This design was run with modified .lib files in place of the original ASAP7 PDK's. Gate delays, capacitances and power were changed (see the excerpt below), so these are not the results of the original ASAP7. The PDK's .lef, .gds and wire RC files are unchanged.

==> src/rtl/labelchange_regfile_pkg.sv <==
// Shared labels, op codes and scrub FSM states for the labelled register file.
package labelchange_regfile_pkg;

  localparam logic LBL_L = 1'b0;
  localparam logic LBL_H = 1'b1;

  localparam logic [1:0] OP_NOP     = 2'b00;
  localparam logic [1:0] OP_WRITE   = 2'b01;
  localparam logic [1:0] OP_RELABEL = 2'b10;
  localparam logic [1:0] OP_RSVD    = 2'b11;

  typedef enum logic {
    S_IDLE  = 1'b0,
    S_SCRUB = 1'b1
  } state_e;

endpackage

==> src/rtl/labelchange_regfile_lbl_entry.sv <==
// One data+label register; a downgrade to L erases the data in the same update.
module labelchange_regfile_lbl_entry
  import labelchange_regfile_pkg::*;
#(
  parameter int unsigned WIDTH = 8
) (
  input  logic             clk,
  input  logic             rst,
  input  logic             wr_en,
  input  logic [WIDTH-1:0] wr_data,
  input  logic             wr_lbl,
  input  logic             rl_en,
  input  logic             rl_lbl,
  input  logic             clr_h,
  output logic [WIDTH-1:0] data,
  output logic             lbl
);

  // Entry update: write, relabel (erase on H->L), or scrub-clear of an H entry.
  always_ff @(posedge clk) begin
    if (rst) begin
      data <= '0;
      lbl  <= LBL_L;
    end else if (wr_en) begin
      data <= wr_data;
      lbl  <= wr_lbl;
    end else if (rl_en) begin
      if (lbl == LBL_H && rl_lbl == LBL_L) begin
        data <= '0;
      end
      lbl <= rl_lbl;
    end else if (clr_h && lbl == LBL_H) begin
      data <= '0;
      lbl  <= LBL_L;
    end
  end

endmodule

==> src/rtl/labelchange_regfile.sv <==
// Labelled register file with label-checked registered reads and an H-entry scrub.
module labelchange_regfile
  import labelchange_regfile_pkg::*;
#(
  parameter  int unsigned WIDTH = 8,
  parameter  int unsigned DEPTH = 4,
  localparam int unsigned AW    = $clog2(DEPTH)
) (
  input  logic             clk,
  input  logic             rst,
  input  logic [1:0]       op,
  input  logic [AW-1:0]    op_addr,
  input  logic             op_lbl,
  input  logic [WIDTH-1:0] op_data,
  output logic             op_ready,
  input  logic             scrub,
  output logic             busy,
  input  logic             r_en,
  input  logic [AW-1:0]    r_addr,
  input  logic             r_lbl,
  output logic [WIDTH-1:0] r_data,
  output logic             r_valid,
  output logic             r_denied
);

  state_e        state_q, state_n;
  logic [AW-1:0] idx_q, idx_n;
  logic          busy_n, ready_n;
  logic          op_wr, op_rl;

  logic [WIDTH-1:0] ent_data [DEPTH];
  logic             ent_lbl  [DEPTH];

  // Op decode; ops only take effect while the scrub is not running.
  always_comb begin
    op_wr = 1'b0;
    op_rl = 1'b0;
    case (op)
      OP_WRITE:        op_wr = op_ready;
      OP_RELABEL:      op_rl = op_ready;
      OP_NOP, OP_RSVD: ;
      default:         ;
    endcase
  end

  // Entry array; the scrub clears only the entry currently indexed.
  for (genvar i = 0; i < DEPTH; i++) begin : g_ent
    logic sel;
    assign sel = (op_addr == AW'(i));

    labelchange_regfile_lbl_entry #(.WIDTH(WIDTH)) u_ent (
      .clk     (clk),
      .rst     (rst),
      .wr_en   (op_wr && sel),
      .wr_data (op_data),
      .wr_lbl  (op_lbl),
      .rl_en   (op_rl && sel),
      .rl_lbl  (op_lbl),
      .clr_h   ((state_q == S_SCRUB) && (idx_q == AW'(i))),
      .data    (ent_data[i]),
      .lbl     (ent_lbl[i])
    );
  end

  // Scrub FSM state, index and registered status outputs.
  always_ff @(posedge clk) begin
    if (rst) begin
      state_q  <= S_IDLE;
      idx_q    <= '0;
      busy     <= 1'b0;
      op_ready <= 1'b1;
    end else begin
      state_q  <= state_n;
      idx_q    <= idx_n;
      busy     <= busy_n;
      op_ready <= ready_n;
    end
  end

  // Scrub next-state: walk every index once, ending on the terminal compare.
  always_comb begin
    state_n = state_q;
    idx_n   = idx_q;
    busy_n  = 1'b0;
    ready_n = 1'b1;
    case (state_q)
      S_IDLE: begin
        if (scrub) begin
          state_n = S_SCRUB;
          idx_n   = '0;
          busy_n  = 1'b1;
          ready_n = 1'b0;
        end
      end
      S_SCRUB: begin
        if (idx_q == AW'(DEPTH - 1)) begin
          state_n = S_IDLE;
          idx_n   = '0;
        end else begin
          idx_n   = idx_q + AW'(1);
          busy_n  = 1'b1;
          ready_n = 1'b0;
        end
      end
      default: begin
        state_n = S_IDLE;
        idx_n   = '0;
      end
    endcase
  end

  // Registered read with label check; sees pre-update entry contents.
  always_ff @(posedge clk) begin
    if (rst) begin
      r_valid  <= 1'b0;
      r_data   <= '0;
      r_denied <= 1'b0;
    end else begin
      r_valid  <= r_en;
      r_denied <= r_en && (r_lbl < ent_lbl[r_addr]);
      if (r_en && (r_lbl >= ent_lbl[r_addr])) begin
        r_data <= ent_data[r_addr];
      end else begin
        r_data <= '0;
      end
    end
  end

endmodule
==> config.mk <==
export PLATFORM = asap7
export DESIGN_NAME = labelchange_regfile
export DESIGN_NICKNAME = d
export VERILOG_FILES = /design/src/rtl/labelchange_regfile_pkg.sv /design/src/rtl/labelchange_regfile_lbl_entry.sv /design/src/rtl/labelchange_regfile.sv
export SDC_FILE = /design/constraint.sdc
export NUM_CORES = 1
export LEC_CHECK = 0
export BC_NLDM_LIB_FILES = /design/modified/asap7sc7p5t_AO_RVT_FF_nldm_211120.lib /design/modified/asap7sc7p5t_INVBUF_RVT_FF_nldm_220122.lib /design/modified/asap7sc7p5t_OA_RVT_FF_nldm_211120.lib /design/modified/asap7sc7p5t_SIMPLE_RVT_FF_nldm_211120.lib /design/modified/asap7sc7p5t_SEQ_RVT_FF_nldm_220123.lib
export BUFFER_PORTS_ARGS = -buffer_cell BUFx2_ASAP7_75t_R
export CAP_MARGIN = 0
export CORE_MARGIN = 1.2
export CORE_UTILIZATION = 57
export CORNER = BC
export DETAILED_ROUTE_END_ITERATION = 12
export PLACE_DENSITY = 0.79
export SYNTH_ARGS = -nofsm -noshare
export SYNTH_HDL_FRONTEND = slang
export SYNTH_SLANG_ARGS = --single-unit
export TNS_END_PERCENT = 50
==> constraint.sdc <==
# times in ps, capacitances in fF
create_clock -name clk -period 170 [get_ports clk]
set_clock_uncertainty 15 [all_clocks]
set_input_delay 17 -clock clk [delete_from_list [all_inputs] [get_ports clk]]
set_output_delay 17 -clock clk [all_outputs]
set_load 5 [all_outputs]
==> asap7_excerpts/config.mk <==
# Some lines of asap7/config.mk
# The design's config.mk overrides what is set with ?=.
export DONT_USE_CELLS          = *x1p*_ASAP7* *xp*_ASAP7*
export DONT_USE_CELLS          += SDF* ICG*
export MIN_ROUTING_LAYER       ?= M2
export MIN_CLK_ROUTING_LAYER   ?= M4
export MAX_ROUTING_LAYER       ?= M7
==> asap7_excerpts/tech.lef <==
# Some lines of asap7/lef/asap7_tech_1x_201209.lef
LAYER M1
  TYPE ROUTING ;
  DIRECTION VERTICAL ;
  PITCH 0.036 ;
  WIDTH 0.018 ;
END M1
LAYER M2
  TYPE ROUTING ;
  DIRECTION HORIZONTAL ;
  WIDTH 0.018 ;
  PITCH 0.045 0.036 ;
END M2
LAYER M3
  TYPE ROUTING ;
  DIRECTION VERTICAL ;
  PITCH 0.036 ;
  WIDTH 0.018 ;
END M3
LAYER M4
  TYPE ROUTING ;
  DIRECTION HORIZONTAL ;
  PITCH 0.048 ;
  WIDTH 0.024 ;
END M4
LAYER M5
  TYPE ROUTING ;
  DIRECTION VERTICAL ;
  PITCH 0.048 ;
  WIDTH 0.024 ;
END M5
LAYER M6
  TYPE ROUTING ;
  DIRECTION HORIZONTAL ;
  PITCH 0.064 ;
  WIDTH 0.032 ;
END M6
LAYER M7
  TYPE ROUTING ;
  DIRECTION VERTICAL ;
  PITCH 0.064 ;
  WIDTH 0.032 ;
  TYPE ROUTING ;
  DIRECTION VERTICAL ;
END M7
# Some lines of asap7/lef/asap7sc7p5t_28_R_1x_220121a.lef
SITE asap7sc7p5t
  CLASS CORE ;
  SIZE 0.054 BY 0.270 ;
END asap7sc7p5t
==> asap7_excerpts/setRC.tcl <==
# Some lines of asap7/setRC.tcl
# Resistance in kohm and capacitance in fF, per um of wire. Final timing uses extracted values instead.
set_layer_rc -layer M2 -resistance 4.62311E-02 -capacitance 1.84542E-01
set_layer_rc -layer M3 -resistance 3.63251E-02 -capacitance 1.53955E-01
set_layer_rc -layer M4 -resistance 2.03083E-02 -capacitance 1.89434E-01
set_layer_rc -layer M5 -resistance 1.93005E-02 -capacitance 1.71593E-01
set_layer_rc -layer M6 -resistance 1.18619E-02 -capacitance 1.76146E-01
set_layer_rc -layer M7 -resistance 1.25311E-02 -capacitance 1.47030E-01
set_wire_rc -signal -resistance 3.23151E-02 -capacitance 1.73323E-01
set_wire_rc -clock -resistance 5.13971E-02 -capacitance 1.44549E-01
==> asap7_excerpts/modified/cells.lib <==
/* modified .lib (not the original values) */
/* An excerpt, not the whole library; the values are the modified ones that the flow read. Cells:
   for some kinds of gate, the type with the most instances after synthesis (run 1). It also covers
   part of the worst setup path after layout (run 1). Delay tables are given for some arcs of that
   path, cut to the rows and columns near its slews and loads. Of an arc's conditions, only those
   that set its delay on the path are kept. Further tables are examples, with their first few index
   points only. All files have the units and conditions of the first. Other cells, attributes and
   tables are omitted. */
/* /design/modified/asap7sc7p5t_AO_RVT_FF_nldm_211120.lib (modified) */
library (asap7sc7p5t_AO_RVT_FF_nldm_211120) {
  delay_model : table_lookup;
  capacitive_load_unit (1,ff);
  leakage_power_unit : "1pW";
  time_unit : "1ps";
  voltage_unit : "1V";
  input_threshold_pct_fall : 50;
  input_threshold_pct_rise : 50;
  nom_voltage : 0.77;
  output_threshold_pct_fall : 50;
  output_threshold_pct_rise : 50;
  slew_lower_threshold_pct_fall : 10;
  slew_lower_threshold_pct_rise : 10;
  slew_upper_threshold_pct_fall : 90;
  slew_upper_threshold_pct_rise : 90;
  lu_table_template (delay_template_7x7_x1) {
    variable_1 : input_net_transition;
    variable_2 : total_output_net_capacitance;
  }
  power_lut_template (power_template_7x7_x1) {
    variable_1 : input_transition_time;
    variable_2 : total_output_net_capacitance;
  }
  cell (AO32x1_ASAP7_75t_R) {
    area : 0.11664;
    leakage_power () {
      value : 102.933;
    }
    pin (Y) {
      direction : output;
      function : "(A1 * A2 * A3) + (B1 * B2)";
      max_capacitance : 46.08;
      internal_power () {
        related_pin : "B2";
        when : "(!A1 * !A2 * !A3 * B1)";
        rise_power (power_template_7x7_x1) {
          index_1 ("5, 10");
          index_2 ("0.72, 1.44, 2.88");
          values ( \
            "0.1028, 0.10654, 0.110784", \
            "0.099875, 0.103353, 0.107565" \
          );
        }
      }
    }
    pin (A1) {
      direction : input;
      capacitance : 0.555933;
    }
    pin (A2) {
      direction : input;
      capacitance : 0.469737;
    }
    pin (A3) {
      direction : input;
      capacitance : 0.517448;
    }
    pin (B1) {
      direction : input;
      capacitance : 0.485909;
    }
    pin (B2) {
      direction : input;
      capacitance : 0.443089;
    }
  }
  cell (AO32x2_ASAP7_75t_R) {
    area : 0.13122;
    pin (Y) {
      direction : output;
      function : "(A1 * A2 * A3) + (B1 * B2)";
      max_capacitance : 92.16;
      timing () {
        related_pin : "B1";
        timing_sense : positive_unate;
        timing_type : combinational;
        when : "(A1 * A2 * !A3 * B2)";
        cell_fall (delay_template_7x7_x1) {
          index_1 ("10, 20, 40");
          index_2 ("5.76, 11.52");
          values ( \
            "29.8681, 36.6415", \
            "32.4208, 39.1869", \
            "37.8226, 44.5695" \
          );
        }
      }
    }
    pin (A1) {
      direction : input;
      capacitance : 0.561922;
    }
    pin (A2) {
      direction : input;
      capacitance : 0.469544;
    }
    pin (A3) {
      direction : input;
      capacitance : 0.517215;
    }
    pin (B1) {
      direction : input;
      capacitance : 0.487359;
    }
    pin (B2) {
      direction : input;
      capacitance : 0.443631;
    }
  }
}
/* /design/modified/asap7sc7p5t_INVBUF_RVT_FF_nldm_220122.lib (modified) */
library (asap7sc7p5t_INVBUF_RVT_FF_nldm_211120) {
  lu_table_template (delay_template_7x7_x1) {
    variable_1 : input_net_transition;
    variable_2 : total_output_net_capacitance;
  }
  cell (BUFx2_ASAP7_75t_R) {
    area : 0.0729;
    leakage_power () {
      value : 70.4527;
    }
    pin (Y) {
      direction : output;
      function : "A";
      max_capacitance : 92.16;
      timing () {
        related_pin : "A";
        timing_sense : positive_unate;
        timing_type : combinational;
        cell_rise (delay_template_7x7_x1) {
          index_1 ("5, 10, 20");
          index_2 ("1.44, 2.88, 5.76");
          values ( \
            "12.833, 15.1458, 19.2469", \
            "14.375, 16.6819, 20.7855", \
            "17.1077, 19.4002, 23.4934" \
          );
        }
      }
    }
    pin (A) {
      direction : input;
      capacitance : 0.640517;
    }
  }
  cell (INVx1_ASAP7_75t_R) {
    area : 0.04374;
    leakage_power () {
      value : 31.6377;
    }
    pin (Y) {
      direction : output;
      function : "!A";
      max_capacitance : 46.08;
      timing () {
        related_pin : "A";
        timing_sense : negative_unate;
        timing_type : combinational;
        cell_fall (delay_template_7x7_x1) {
          index_1 ("10, 20, 40");
          index_2 ("1.44, 2.88");
          values ( \
            "8.73038, 12.5067", \
            "11.1762, 15.7948", \
            "14.3184, 20.5637" \
          );
        }
      }
    }
    pin (A) {
      direction : input;
      capacitance : 1.01874;
    }
  }
}
/* /design/modified/asap7sc7p5t_OA_RVT_FF_nldm_211120.lib (modified) */
library (asap7sc7p5t_OA_RVT_FF_nldm_211120) {
  lu_table_template (delay_template_7x7_x1) {
    variable_1 : input_net_transition;
    variable_2 : total_output_net_capacitance;
  }
  power_lut_template (power_template_7x7_x1) {
    variable_1 : input_transition_time;
    variable_2 : total_output_net_capacitance;
  }
  cell (OA211x2_ASAP7_75t_R) {
    area : 0.11664;
    leakage_power () {
      value : 90.0934;
    }
    pin (Y) {
      direction : output;
      function : "(A1 * B * C) + (A2 * B * C)";
      max_capacitance : 92.16;
      timing () {
        related_pin : "A1";
        timing_sense : positive_unate;
        timing_type : combinational;
        cell_rise (delay_template_7x7_x1) {
          index_1 ("5, 10");
          index_2 ("1.44, 2.88, 5.76");
          values ( \
            "19.1654, 22.0211, 26.7375", \
            "20.5709, 23.3318, 28.071" \
          );
        }
      }
      internal_power () {
        related_pin : "C";
        when : "(!A1 * A2 * B)";
        rise_power (power_template_7x7_x1) {
          index_1 ("5, 10");
          index_2 ("1.44, 2.88, 5.76");
          values ( \
            "0.203172, 0.208483, 0.216658", \
            "0.201288, 0.206419, 0.214665" \
          );
        }
      }
    }
    pin (A1) {
      direction : input;
      capacitance : 0.546578;
    }
    pin (A2) {
      direction : input;
      capacitance : 0.576123;
    }
    pin (B) {
      direction : input;
      capacitance : 0.441387;
    }
    pin (C) {
      direction : input;
      capacitance : 0.451734;
    }
  }
}
/* /design/modified/asap7sc7p5t_SIMPLE_RVT_FF_nldm_211120.lib (modified) */
library (asap7sc7p5t_SIMPLE_RVT_FF_nldm_250407) {
  lu_table_template (delay_template_7x7) {
    variable_1 : input_net_transition;
    variable_2 : total_output_net_capacitance;
  }
  cell (AND2x2_ASAP7_75t_R) {
    area : 0.08748;
    cell_leakage_power : 103.27;
    leakage_power () {
      value : 103.27;
    }
    pin (Y) {
      direction : output;
      function : "(A * B)";
      max_capacitance : 92.16;
      timing () {
        related_pin : "A";
        timing_sense : positive_unate;
        timing_type : combinational;
        cell_rise (delay_template_7x7) {
          index_1 ("5, 10, 20");
          index_2 ("1.44, 2.88, 5.76");
          values ( \
            "15.3928, 18.0285, 22.5751", \
            "16.4202, 19.0534, 23.594", \
            "18.2538, 20.901, 25.455" \
          );
        }
      }
    }
    pin (A) {
      direction : input;
      capacitance : 0.820014;
    }
    pin (B) {
      direction : input;
      capacitance : 0.836666;
    }
  }
  cell (NAND2x1_ASAP7_75t_R) {
    area : 0.08748;
    cell_leakage_power : 70.1019;
    leakage_power () {
      value : 70.1019;
    }
    pin (Y) {
      direction : output;
      function : "(!A) + (!B)";
      max_capacitance : 46.08;
      timing () {
        related_pin : "A";
        timing_sense : negative_unate;
        timing_type : combinational;
        cell_rise (delay_template_7x7) {
          index_1 ("5, 10, 20");
          index_2 ("0.72, 1.44, 2.88");
          values ( \
            "6.5917, 8.29362, 11.6019", \
            "7.98488, 9.69697, 13.0278", \
            "10.4502, 12.4873, 15.9494" \
          );
        }
      }
    }
    pin (A) {
      direction : input;
      capacitance : 1.43504;
    }
    pin (B) {
      direction : input;
      capacitance : 1.43713;
    }
  }
  cell (NOR2x1_ASAP7_75t_R) {
    area : 0.08748;
    cell_leakage_power : 57.3411;
    leakage_power () {
      value : 57.3411;
    }
    pin (Y) {
      direction : output;
      function : "(!A * !B)";
      max_capacitance : 46.08;
      timing () {
        related_pin : "A";
        timing_sense : negative_unate;
        timing_type : combinational;
        cell_rise (delay_template_7x7) {
          index_1 ("5, 10");
          index_2 ("0.72, 1.44, 2.88");
          values ( \
            "4.25595, 5.44087, 7.75843", \
            "5.02041, 6.24315, 8.57231" \
          );
        }
      }
    }
    pin (A) {
      direction : input;
      capacitance : 1.30733;
    }
    pin (B) {
      direction : input;
      capacitance : 1.32503;
    }
  }
  cell (OR2x2_ASAP7_75t_R) {
    area : 0.08748;
    cell_leakage_power : 135.635;
    leakage_power () {
      value : 135.635;
    }
    pin (Y) {
      direction : output;
      function : "(A) + (B)";
      max_capacitance : 92.16;
    }
    pin (A) {
      direction : input;
      capacitance : 0.608566;
    }
    pin (B) {
      direction : input;
      capacitance : 0.606365;
    }
  }
  cell (OR4x1_ASAP7_75t_R) {
    area : 0.10206;
    pin (Y) {
      direction : output;
      function : "(A) + (B) + (C) + (D)";
      max_capacitance : 46.08;
      timing () {
        related_pin : "C";
        timing_sense : positive_unate;
        timing_type : combinational;
        cell_fall (delay_template_7x7) {
          index_1 ("10, 20");
          index_2 ("0.72, 1.44, 2.88, 5.76");
          values ( \
            "27.9768, 31.0754, 36.1619, 44.7178", \
            "29.8851, 32.9799, 38.0667, 46.6257" \
          );
        }
      }
    }
    pin (A) {
      direction : input;
      capacitance : 0.696346;
    }
    pin (B) {
      direction : input;
      capacitance : 0.650464;
    }
    pin (C) {
      direction : input;
      capacitance : 0.649074;
    }
    pin (D) {
      direction : input;
      capacitance : 0.66827;
    }
  }
  cell (XNOR2x1_ASAP7_75t_R) {
    area : 0.17496;
    cell_leakage_power : 125.346;
    leakage_power () {
      value : 125.346;
    }
    pin (Y) {
      direction : output;
      function : "(A * B) + (!A * !B)";
      max_capacitance : 46.08;
      timing () {
        related_pin : "A";
        timing_sense : non_unate;
        timing_type : combinational;
        cell_rise (delay_template_7x7) {
          index_1 ("5, 10, 20");
          index_2 ("0.72, 1.44");
          values ( \
            "4.44804, 5.63657", \
            "5.38893, 6.55506", \
            "6.87456, 8.3202" \
          );
        }
      }
    }
    pin (A) {
      direction : input;
      capacitance : 2.53864;
    }
    pin (B) {
      direction : input;
      capacitance : 2.56585;
    }
  }
}
/* /design/modified/asap7sc7p5t_SEQ_RVT_FF_nldm_220123.lib (modified) */
library (asap7sc7p5t_SEQ_RVT_FF_nldm_220123) {
  lu_table_template (delay_template_7x7) {
    variable_1 : input_net_transition;
    variable_2 : total_output_net_capacitance;
  }
  power_lut_template (passive_power_template_7x1) {
    variable_1 : input_transition_time;
  }
  cell (DFFHQNx1_ASAP7_75t_R) {
    area : 0.2916;
    leakage_power () {
      value : 96.4467;
    }
    pin (QN) {
      direction : output;
      function : "IQN";
      max_capacitance : 46.08;
      timing () {
        related_pin : "CLK";
        timing_sense : non_unate;
        timing_type : rising_edge;
        cell_rise (delay_template_7x7) {
          index_1 ("40, 80");
          index_2 ("1.44, 2.88, 5.76");
          values ( \
            "34.152, 38.2893, 45.2183", \
            "37.8181, 41.9562, 48.8862" \
          );
        }
      }
    }
    pin (CLK) {
      direction : input;
      capacitance : 0.725594;
      internal_power () {
        when : "(!D * !QN)";
        fall_power (passive_power_template_7x1) {
          index_1 ("5, 10");
          values ( \
            "0.613148, 0.608199" \
          );
        }
      }
    }
    pin (D) {
      direction : input;
      capacitance : 0.863676;
    }
    ff (IQN,IQNN) {
      clocked_on : "CLK";
      next_state : "!D";
    }
  }
}
The following results are with the modified .lib, not the original.
-- Cells and area after synthesis (run 1), for the excerpt's cell types
- instances and area (cell type ; number ; area (µm²)):
    INVx1 ; 56 ; 2.449
    DFFHQNx1 ; 50 ; 14.580
    OA211x2 ; 28 ; 3.266
    AO32x1 ; 26 ; 3.033
    NAND2x1 ; 20 ; 1.750
    AO32x2 ; 10 ; 1.312
    AND2x2 ; 9 ; 0.787
    BUFx2 ; 7 ; 0.510
    NOR2x1 ; 6 ; 0.525
    OR2x2 ; 6 ; 0.525
    OR4x1 ; 5 ; 0.510
    XNOR2x1 ; 1 ; 0.175
    other types (11) ; 29 ; 2.960
    total ; 253 ; 32.382

-- Cell delays on the worst setup path of the routed design (run 1)
Extracted parasitics: loads include the wires, and delays are computed at the effective capacitance, not at the whole load.
- path kind: reg2reg
- clock arrival at the launching flip-flop: 47.5 ps
- arc by arc (cell type ; timing arc ; transitions ; input wire delay (ps) ; input slew (ps) ; load (fF) ; arc delay (ps) ; arrival at the output (ps)):
    DFFHQNx1 ; CLK->QN ; rise->rise ; 0.0 ; 43.1 ; 5.52 ; 44.8 ; 92.3
    INVx1 ; A->Y ; rise->fall ; 0.2 ; 31.6 ; 1.48 ; 13.1 ; 105.6
    OR4x1 ; C->Y ; fall->fall ; 0.1 ; 16.2 ; 1.80 ; 33.5 ; 139.1
    AO32x2 ; B1->Y ; fall->fall ; 0.1 ; 17.2 ; 7.63 ; 33.1 ; 172.4
    AO32x1 ; A3->Y ; fall->fall ; 1.6 ; 24.4 ; 0.97 ; 23.6 ; 197.6
- data arrival time: 197.7 ps
- required time: 200.6 ps
- path slack: 3.0 ps

The following results are with the modified .lib, not the original.
==> results of run 1 <==
report_power, final:
part	internal (mW)	leakage, nW	switching (mW)	total [mW]
Combinational	0.0560	16.2	0.0736	0.130
Clock	0.0701	0.377	0.191	0.262
Sequential	0.384	5.29	0.0104	0.395
worst max-delay path: stages, from the launching register on:
cell,delay [ps]
DFFHQNx1,45
INVx1,13
OR4x1,33
AO32x2,33
AO32x1,24
through the flow:
step                      hold WS (ps)  worst slack (ps)  area [µm²]  utilization [%]
after CTS                        0.296              1.42        39.2             72.1
after floorplan                  -1.35              10.7        32.4                -
after global placement            14.4              5.43        36.3             66.9
after detailed placement          14.7              3.94        36.3             66.9
after global routing             0.399             0.243        39.2             72.2
final                            0.848              2.96        39.2             72.2
per-layer routing:
metal	GRT usage, %	up-vias	share of wire, %
M5	2.43	0	3.2
M3	16.4	178	49
M6	0	0	0
M1	-	1026	-
M2	17.6	1364	35
M7	0	-	0
M4	2.80	23	13
sequential cells by signal, summed over array words and instances, names as in the netlist:
name,cells
r_valid,1
idx_q,2
r_data,8
state_q,1
g_ent.u_ent.lbl,4
r_denied,1
g_ent.u_ent.data,32
op_ready,1
final timing paths:
kind / from / depth (start not counted) / end / slack (ps)
hold / removal: op[1] / 5 / g_ent[2].u_ent.lbl / 0.8
hold reg to reg: g_ent[0].u_ent.data[0] / 2 / g_ent[0].u_ent.data[0] / 27
setup reg to reg: idx_q[1] / 4 / g_ent[0].u_ent.data[0] / 3
setup / recovery: idx_q[1] / 4 / g_ent[0].u_ent.data[0] / 3
cells in the mapped netlist, drive strengths merged:
| library cell | number |
|---|---|
| INV | 57 |
| DFFHQN | 50 |
| AO32 | 36 |
| OA211 | 28 |
| NAND2 | 20 |
| BUF | 11 |
| AND2 | 9 |
| AND3 | 8 |
| OR4 | 7 |
| NOR2 | 6 |
| OR2 | 6 |
| OA21 | 5 |
| AND4 | 3 |
| AOI21 | 2 |
| OR3 | 2 |
| OAI21 | 1 |
| XNOR2 | 1 |
| XOR2 | 1 |
logic make-up after synthesis:
| family | after synthesis | share of synthesized area (%) |
|---|---|---|
| compound gates | 72 | 26.2 |
| xor+xnor | 2 | 1.04 |
| buf+inv | 68 | 10.8 |
| flops | 50 | 45.0 |
| simple gates | 61 | 17.0 |
layout make-up:
class,instances,area (µm²),share of cell area (%)
Clock buffer,6,0.510,1.30
Clock inverter,2,0.146,0.372
Inverter,57,2.54,6.47
Multi-Input combinational cell,135,14.3,36.5
Sequential cell,50,14.6,37.2
Tap cell,54,1.57,4.01
Timing Repair Buffer,72,5.53,14.1
what timing repair did:
item / CTS / global route
hold buffers: 30 / 0
resized for setup: 0 / 3
hold endpoints to repair: 41 / 0
setup endpoints to repair: 0 / 5
==> impl_results.md, run 1 <==
* Outcome: finished clean
* Share of the synthesized area in the top cell type at 45.0%
* Core Box Area at 54.3 µm²
* Final net count at 341
* Post-CTS Repair Setup Buffers at 0
* Most common cell after layout, fill and taps aside: BUFx2
* Fin crit share at 98.3%
* Root buf cell: BUFx2
* 1st-pass router iterations at 4
* Actual slew at the worst max-slew pin at 46.9 ps
* Clock H-tree levels at 2
* Gr usage total at 8.09%
* Hold Vio Cnt, Final at 0
* # diodes at 0
* Iteration-0 DRC count of the detailed router at 93
* Crit-path max FO at 8
* Buffers on Ports at 31
* Power per cell area at 20000 nW/µm²
* Synth area leaders: DFFHQNx1 45%, OA211x2 10%, AO32x1 9.4%
* Die Y at 9.94 µm
* Type of the worst min-delay path: in2reg
* Number of remaining DRC errors at 0
* Final Setup Violations at 0
* Placed cell count at 338
* DR WL/cell at 1.66 µm
* Netlist cell types at 23
* Setup TNS at 0 ps
* Syn Inst Count at 253
* Worst EP arrival at 198 ps
* DPL Wire Length at 432 µm
* Peak supply drop at 5.42 mV
* Routability Congestion at 0.536
* Crit. End Element: flip-flop
* Worst setup path category: reg2reg
* Total grt overflow at 0
* Post-Syn Area per Cell at 0.128 µm²
* Yosys reg bits at 50
* Vias at 2591
* Fraction of layout cells with a size suffix above 1 at 45.3%
* Num CTS Buffers at 5
* Yosys warns at 1
* Drt via density at 6.89
* Fmax at 5990 MHz
* Antenna Nets Post-Route at 0
* Max_cap viols at 0
* M4 WL at 79 µm
* M2 WL at 218 µm
* Post-synth top area cell: DFFHQNx1
* I/O pin count at 32
* Fill cells at 319
* Final Critical Period at 167 ps
* Vias in the first global route at 2391
* Syn Nets at 273
* Worst rel slew slack at 85.3%
* Global-route wire length before repair at 1040 µm
* Routed WL at 624 µm
* Row count at 27
* Total chip power at 786 µW
* Max Slew Vio Count at 0
* Most frequent cells in the layout: 66 x BUFx2, 54 x INVx1, 48 x DFFHQNx1
* Non-filler cells, final at 376
* Width of the die at 9.94 µm
* Required time of the critical path at 201 ps
* Clock transition at path regs at 43 ps
* Clock sink count at 50
* Largest net degree at the start of global routing at 26
* Initial cell density of the core at 59.6%
* Max Root-Sink Buffers at 2
* CP startpoint kind: flip-flop
* Unrepaired setup endpoints after global routing: no
* Mapped Area at 32.4 µm²
* Leak Pwr at 21.9 nW
* Clk Latency, worst-skew pair at 48 ps
* Area growth syn-to-layout at 21.1%
* Register area share after synthesis at 45.0%
* M3 WL at 304 µm
* Die area at 98.7 µm²
* CTS tree: done
No activity file was read; power rests on OpenSTA's default activity.
==> run 2, diff against run 1 <==
==> constraint.sdc (replaced) <==
# times in ps, capacitances in fF
create_clock -name clk -period 180 [get_ports clk]
set_clock_uncertainty 15 [all_clocks]
set_input_delay 18 -clock clk [delete_from_list [all_inputs] [get_ports clk]]
set_output_delay 18 -clock clk [all_outputs]
set_load 5 [all_outputs]
The following results are with the modified .lib, not the original.
==> run 2 against run 1 <==
Final cell count down 0.80%; flip-flop and latch count is the same; global-route usage shrank 0.36 points; first-iteration DRC count down 14%; via count fell by 4.4%; sequential share of layout area hardly changed; critical endpoint is now g_ent[3].u_ent.data[6]; routed wire length down 2.6%; maximum frequency fell by 2.7%.
==> impl_results.md, run 2 (synthesis results as in run 1) <==
* DR WL/cell at 1.63 µm (-1.8%)
* Post-DP Area at 36.0 µm² (-0.92%)
* Largest net degree at the start of global routing at 27 (+3.8%)
* Final Critical Period at 172 ps (+4.56 ps)
* Unrepaired setup endpoints after global routing: no
* FF-to-FF Start: idx_q[0]
* P_sw at 256 µW (-6.9%)
* Worst Hold Launch: op[1]
* Hold Path End: g_ent[2].u_ent.lbl
* FF-to-FF path depth at 4 (unchanged)
* Max Root-Sink Buffers at 2 (unchanged)
* Top flop regs: g_ent.u_ent.data (32), r_data (8), g_ent.u_ent.lbl (4)
* Final net count at 338 (-0.88%)
* Leak Pwr at 21.8 nW (-0.28%)
* Core Box Area at 54.3 µm² (unchanged)
* Clock transition at path regs at 43 ps (about the same)
* Initial cell density of the core at 59.6% (unchanged)
* Width of the die at 9.94 µm (unchanged)
* Most frequent cells in the layout: 66 x BUFx2, 56 x INVx1, 49 x DFFHQNx1
* Seq. cell area at 14.6 µm² (about the same)
* Gr usage total at 7.73% (-0.36 points)
* Max reg flops at 32 (unchanged)
* Placed cell count at 335 (-0.89%)
* Fin crit share at 95.3% (-2.9 points)
* P_int at 545 µW (+6.9%)
* Outcome: finished clean
* Comb power frac at 15.0% (-1.5 points)
* Routability Congestion at 0.528 (-1.4%)
* Final Setup Violations at 0 (unchanged)
* Drt via density at 6.64 (-3.6%)
* Worst EP arrival at 202 ps (+4 ps)
* M2 WL at 204 µm (-6.4%)
* Fill cells at 305 (-4.4%)
* Worst rel slew slack at 85.6% (+0.29 points)
* Row count at 27 (unchanged)
* Clk Latency, worst-skew pair at 47 ps (about the same)
* Hold path depth at 5 (unchanged)
* Clock H-tree levels at 2 (unchanged)
* Seq pwr share at 46.4% (-3.8 points)
* Routed WL at 608 µm (-2.6%)
* M4 WL at 71 µm (-10%)
* 1st-pass router iterations at 4 (unchanged)
* Num CTS Buffers at 5 (unchanged)
* Die Y at 9.94 µm (unchanged)
* Max Slew Vio Count at 0 (unchanged)
* Iteration-0 DRC count of the detailed router at 80 (-14%)
* Reg2reg end: g_ent[3].u_ent.data[6]
* Most common cell after layout, fill and taps aside: BUFx2
* # diodes at 0 (unchanged)
* CP startpoint kind: flip-flop
* Antenna Nets Post-Route at 0 (unchanged)
* Worst setup path category: reg2reg
* Peak supply drop at 5.27 mV (-2.8%)
* Vias at 2478 (-4.4%)
* Crit. End Element: flip-flop
* R2R setup slack at 8 ps (+5 ps)
* Area growth syn-to-layout at 21.0%
* Top reg by flops: g_ent.u_ent.data
* Fmax at 5830 MHz (-2.7%)
* Die area at 98.7 µm² (unchanged)
* Sw Ratio at 32.0% (-3.1 points)
* Hold Vio Cnt, Final at 0 (unchanged)
* Buffers on Ports at 31 (unchanged)
* Root buf cell: BUFx2
* Non-filler cells, final at 373 (-0.80%)
* Global-route wire length before repair at 991 µm (-4.9%)
* Multi-input gate area at 14.3 µm² (unchanged)
* Clock group share of total power at 38.7% (+5.4 points)
* DPL Wire Length at 421 µm (-2.5%)
* CTS tree: done
* Clock sink count at 50 (unchanged)
* Total grt overflow at 0 (unchanged)
* Final instance area at 39.2 µm² (-0.11%)
* Post-CTS Repair Setup Buffers at 0 (unchanged)
* Actual slew at the worst max-slew pin at 46.0 ps (-0.937 ps)
* Max_cap viols at 0 (unchanged)
* Fraction of layout cells with a size suffix above 1 at 43.9% (-1.5 points)
* Vias in the first global route at 2242 (-6.2%)
* Crit-path max FO at 8 (unchanged)
* Setup TNS at 0 ps (unchanged)
* Number of remaining DRC errors at 0 (unchanged)
* Type of the worst min-delay path: in2reg
* Power per cell area at 20500 nW/µm² (+2.2%)
* M3 WL at 309 µm (+1.6%)
* I/O pin count at 32 (unchanged)
* Required time of the critical path at 210 ps (+9 ps)
run 2: changes by cell type in the layout (fill, tap and decap cells not counted), sizes merged:
cell / delta
BUF: -2
INV: -1
run 2: routing by layer:
layer	part of all wire, %	up-vias	global-route usage [%]
M7	0	-	0
M6	0	0	0
M5	3.8	0	2.73
M4	12	28	2.26
M3	51	151	16.1
M2	34	1278	16.3
M1	-	1021	-
run 2: stage by stage:
step / setup WS [ps] / total power [mW] / util (%) / hold slack (ps)
3_3_place_gp: 11.7 / 0.489 / 66.3 / 15.9
2_1_floorplan: 9.43 / 0.464 / - / -0.349
5_1_grt: 3.06 / 0.822 / 72.1 / 0.166
3_5_place_dp: 12.0 / 0.489 / 66.3 / 16.1
6_report: 8.40 / 0.802 / 72.1 / 2.46
4_1_cts: 5.44 / 0.803 / 72.1 / 0.977
run 2: worst max-delay path by stage:
stage / startpoint / to / depth (start not counted)
2_1_floorplan: op_ready / g_ent[3].u_ent.data[0] / 4
3_3_place_gp: idx_q[1] / g_ent[3].u_ent.data[1] / 4
3_5_place_dp: idx_q[1] / g_ent[3].u_ent.data[7] / 4
4_1_cts: op_ready / op_ready / 2
5_1_grt: op_ready / op_ready / 2
6_report: idx_q[0] / g_ent[3].u_ent.data[6] / 4
run 2: worst max-delay path, stage by stage, from the launching register on:
cell,delay [ps]
DFFHQNx1,43
OR3x1,33
OR2x2,21
AO32x2,29
AO32x2,26
run 2: final cells by class:
type,count,area share (%)
Multi-Input combinational cell,135,36.5
Tap cell,54,4.02
Timing Repair Buffer,69,13.3
Sequential cell,50,37.3
Inverter,57,6.40
Clock buffer,7,2.27
Clock inverter,1,0.223
run 2: power by group through the flow:
stage	clock network [mW]	logic, mW	registers, mW
detailed placement	0	0.105	0.384
global placement	0	0.105	0.384
floorplan	0	0.0799	0.384
finish	0.310	0.120	0.372
global route	0.323	0.125	0.373
CTS	0.312	0.119	0.372
run 2: timing repair:
action | 4_1_cts | 5_1_grt
endpoints found under the setup margin | 0 | 1
gates resized for setup | 0 | 1
hold buffers | 30 | 0
hold endpoints to repair | 41 | 0
==> run 3, diff against run 2 <==
--- a/config.mk
+++ b/config.mk
@@ -6,13 +6,14 @@
 export NUM_CORES = 1
 export LEC_CHECK = 0
 export BC_NLDM_LIB_FILES = /design/modified/asap7sc7p5t_AO_RVT_FF_nldm_211120.lib /design/modified/asap7sc7p5t_INVBUF_RVT_FF_nldm_220122.lib /design/modified/asap7sc7p5t_OA_RVT_FF_nldm_211120.lib /design/modified/asap7sc7p5t_SIMPLE_RVT_FF_nldm_211120.lib /design/modified/asap7sc7p5t_SEQ_RVT_FF_nldm_220123.lib
-export BUFFER_PORTS_ARGS = -buffer_cell BUFx2_ASAP7_75t_R
 export CAP_MARGIN = 0
-export CORE_MARGIN = 1.2
-export CORE_UTILIZATION = 57
+export CORE_MARGIN = 1
+export CORE_UTILIZATION = 62
 export CORNER = BC
 export DETAILED_ROUTE_END_ITERATION = 12
+export DONT_BUFFER_PORTS = 1
 export PLACE_DENSITY = 0.79
+export SKIP_LAST_GASP = 1
 export SYNTH_ARGS = -nofsm -noshare
 export SYNTH_HDL_FRONTEND = slang
 export SYNTH_SLANG_ARGS = --single-unit
The following results are with the modified .lib, not the original.
==> run 3 against run 2 <==
Clock power hardly changed; power is 0.22% lower; maximum frequency is 2.0% lower; highest routed layer unchanged.
==> impl_results.md, run 3 (synthesis results as in run 1) <==
* Outcome: finished clean
* Comb power frac at 14.8% (-0.2 points)
* Routed WL at 666 µm (+9.5%)
* Required time of the critical path at 211 ps (about the same)
* Clock sink count at 50 (unchanged)
* Routability Congestion at 0.522 (-1.2%)
* Initial cell density of the core at 64.2% (+4.6 points)
* Vias at 2587 (+4.4%)
* Crit. Startpoint: idx_q[1]
* Worst EP arrival at 206 ps (+5 ps)
* Setup WS pre-CTS at 14.1 ps (+2.07 ps)
* Row count at 26 (-3.7%)
* CP startpoint kind: flip-flop
* Final Setup Violations at 0 (unchanged)
* Sw Ratio at 31.1% (-0.83 points)
* Fraction of layout cells with a size suffix above 1 at 44.2% (+0.31 points)
* Peak supply drop at 5.73 mV (+8.7%)
* Gr usage total at 9.87% (+2.1 points)
* Root buf cell: BUFx2
* Reg2reg end: g_ent[1].u_ent.data[6]
* Top flop regs: g_ent.u_ent.data (32), r_data (8), g_ent.u_ent.lbl (4)
* Vias in the first global route at 2393 (+6.7%)
* DPL Wire Length at 400 µm (-5.1%)
* Max reg flops at 32 (unchanged)
* Worst path depth at 5 (+1)
* Total grt overflow at 0 (unchanged)
* Final core occ at 77.4% (+5.3 points)
* Max Root-Sink Buffers at 2 (unchanged)
* P_sw at 249 µW (-2.8%)
* Antenna Nets Post-Route at 0 (unchanged)
* Width of the die at 9.23 µm (-7.2%)
* Drt via density at 6.97 (+5.0%)
* Most frequent cells in the layout: 69 x BUFx2, 56 x INVx1, 48 x DFFHQNx1
* Crit-path most repeated cell: AO32x1
* Total chip power at 800 µW (-0.22%)
* Final net count at 338 (unchanged)
* Worst setup margin at 4.87 ps (-3.53 ps)
* Crit. End Element: flip-flop
* Max Slew Vio Count at 0 (unchanged)
* Area growth syn-to-layout at 20.5%
* Max incr delay on CP at 43 ps (about the same)
* Power per cell area at 20500 nW/µm² (+0.15%)
* FF-to-FF path depth at 5 (+1)
* Most common cell after layout, fill and taps aside: BUFx2
* Die Y at 9.23 µm (-7.2%)
* Top reg by flops: g_ent.u_ent.data
* Top delay family on crit path: compound AO/OA/AOI/OAI gates
* Clock H-tree levels at 2 (unchanged)
* Die area at 85.1 µm² (-14%)
* Unrepaired setup endpoints after global routing: no
* Iteration-0 DRC count of the detailed router at 63 (-21%)
* I/O pin count at 32 (unchanged)
* Final Critical Period at 175 ps (+3.53 ps)
* Type of the worst min-delay path: in2reg
* Clock transition at path regs at 41 ps (-2 ps)
* Buffers on Ports at 0 (-100%)
* Core Box Area at 50.4 µm² (-7.2%)
* R2R setup slack at 5 ps (-4 ps)
* Clk Latency, worst-skew pair at 47 ps (about the same)
* Num CTS Buffers at 5 (unchanged)
* Fmax at 5710 MHz (-2.0%)
* Actual slew at the worst max-slew pin at 133 ps (+86.6 ps)
* Seq pwr share at 46.4% (about the same)
* Critical path endpoint: g_ent[1].u_ent.data[6]
* Non-filler cells, final at 371 (-0.54%)
* Worst path slowest cell: DFFHQNx2
* Worst Path Buf+Inv at 2 (+2)
* Largest net degree at the start of global routing at 33 (+22%)
* P_int at 551 µW (+0.99%)
* Fin crit share at 97.3% (+2.0 points)
* 1st-pass router iterations at 4 (unchanged)
* # diodes at 0 (unchanged)
* Post-CTS Repair Setup Buffers at 0 (unchanged)
* Max_cap viols at 0 (unchanged)
* Setup TNS at 0 ps (unchanged)
* CTS tree: done
* Worst setup path category: reg2reg
* Hold Vio Cnt, Final at 0 (unchanged)
* Worst rel slew slack at 58.6% (-27 points)
* Placed cell count at 299 (-11%)
* Crit path cell chain: INVx1 > OR4x1 > AO32x1 > AO32x1 > BUFx2
* Crit-path max FO at 8 (unchanged)
* FF-to-FF Start: idx_q[1]
* Number of remaining DRC errors at 0 (unchanged)
* Leak Pwr at 21.7 nW (-0.52%)
* Clock group share of total power at 38.8% (about the same)
* DR WL/cell at 1.80 µm (+10%)
* Global-route wire length before repair at 1090 µm (+9.7%)
## run 3: cell count changes in the layout (fill, tap and decap cells not counted)
cell / change
DFFHQNx1: -1
DFFHQNx2: +1
BUFx3: -1
BUFx6f: -1
BUFx2: +3
INVx4: -1
## run 3: worst min-delay path by stage
stage,cells past startpoint,end,slack (ps),from
final,3,g_ent[3].u_ent.data[5],2,op_addr[1]
after floorplan,1,g_ent[1].u_ent.lbl,-0.3,rst
after detailed placement,1,g_ent[1].u_ent.lbl,0.09,rst
after CTS,3,g_ent[3].u_ent.data[5],0.05,op_addr[1]
after global placement,1,g_ent[1].u_ent.lbl,-0.001,rst
after global routing,3,r_data[6],0.5,r_addr[1]
## run 3: power by group through the flow
stage	sequential (mW)	clock [mW]	combinational, mW
detailed placement	0.384	0	0.0763
global placement	0.384	0	0.0758
finish	0.372	0.310	0.118
floorplan	0.384	0	0.0799
global route	0.373	0.318	0.123
CTS	0.371	0.309	0.115
## run 3: area by class of cell
class                      instances  area [µm²]
timing repair buffer              69        5.10
multi-input combinational        135        14.3
sequential                        50        14.6
fill                             248        11.4
tap                               52        1.52
clock buffer                       8       0.977
inverter                          57        2.51
## run 3: worst reg2reg max path, stage by stage (launching register included)
cell and delay, ps:
DFFHQNx2 43, INVx1 12, OR4x1 29, AO32x1 35
AO32x1 27, BUFx2 14
## run 3: per-stage QoR
step                hold slack (ps)  area [µm²]
floorplan                    -0.349        32.4
finish                         1.51        39.0
global route                  0.489        39.0
global placement           -0.00144        33.4
CTS                          0.0471        38.9
detailed placement           0.0940        33.4
## run 3: layer usage
layer / GRT usage (%) / routed length (µm) / up-vias
M1: - / - / 1021
M2: 21.4 / 228 / 1391
M3: 20.3 / 341 / 146
M4: 3.00 / 72 / 29
M5: 3.08 / 24 / 0
M6: 0 / 0 / 0
M7: 0 / 0 / -
## run 3: what timing repair did
item / CTS / global route
gates resized for setup: 0 / 2
hold endpoints to repair: 50 / 3
hold buffers: 62 / 2
setup endpoints to repair: 0 / 4
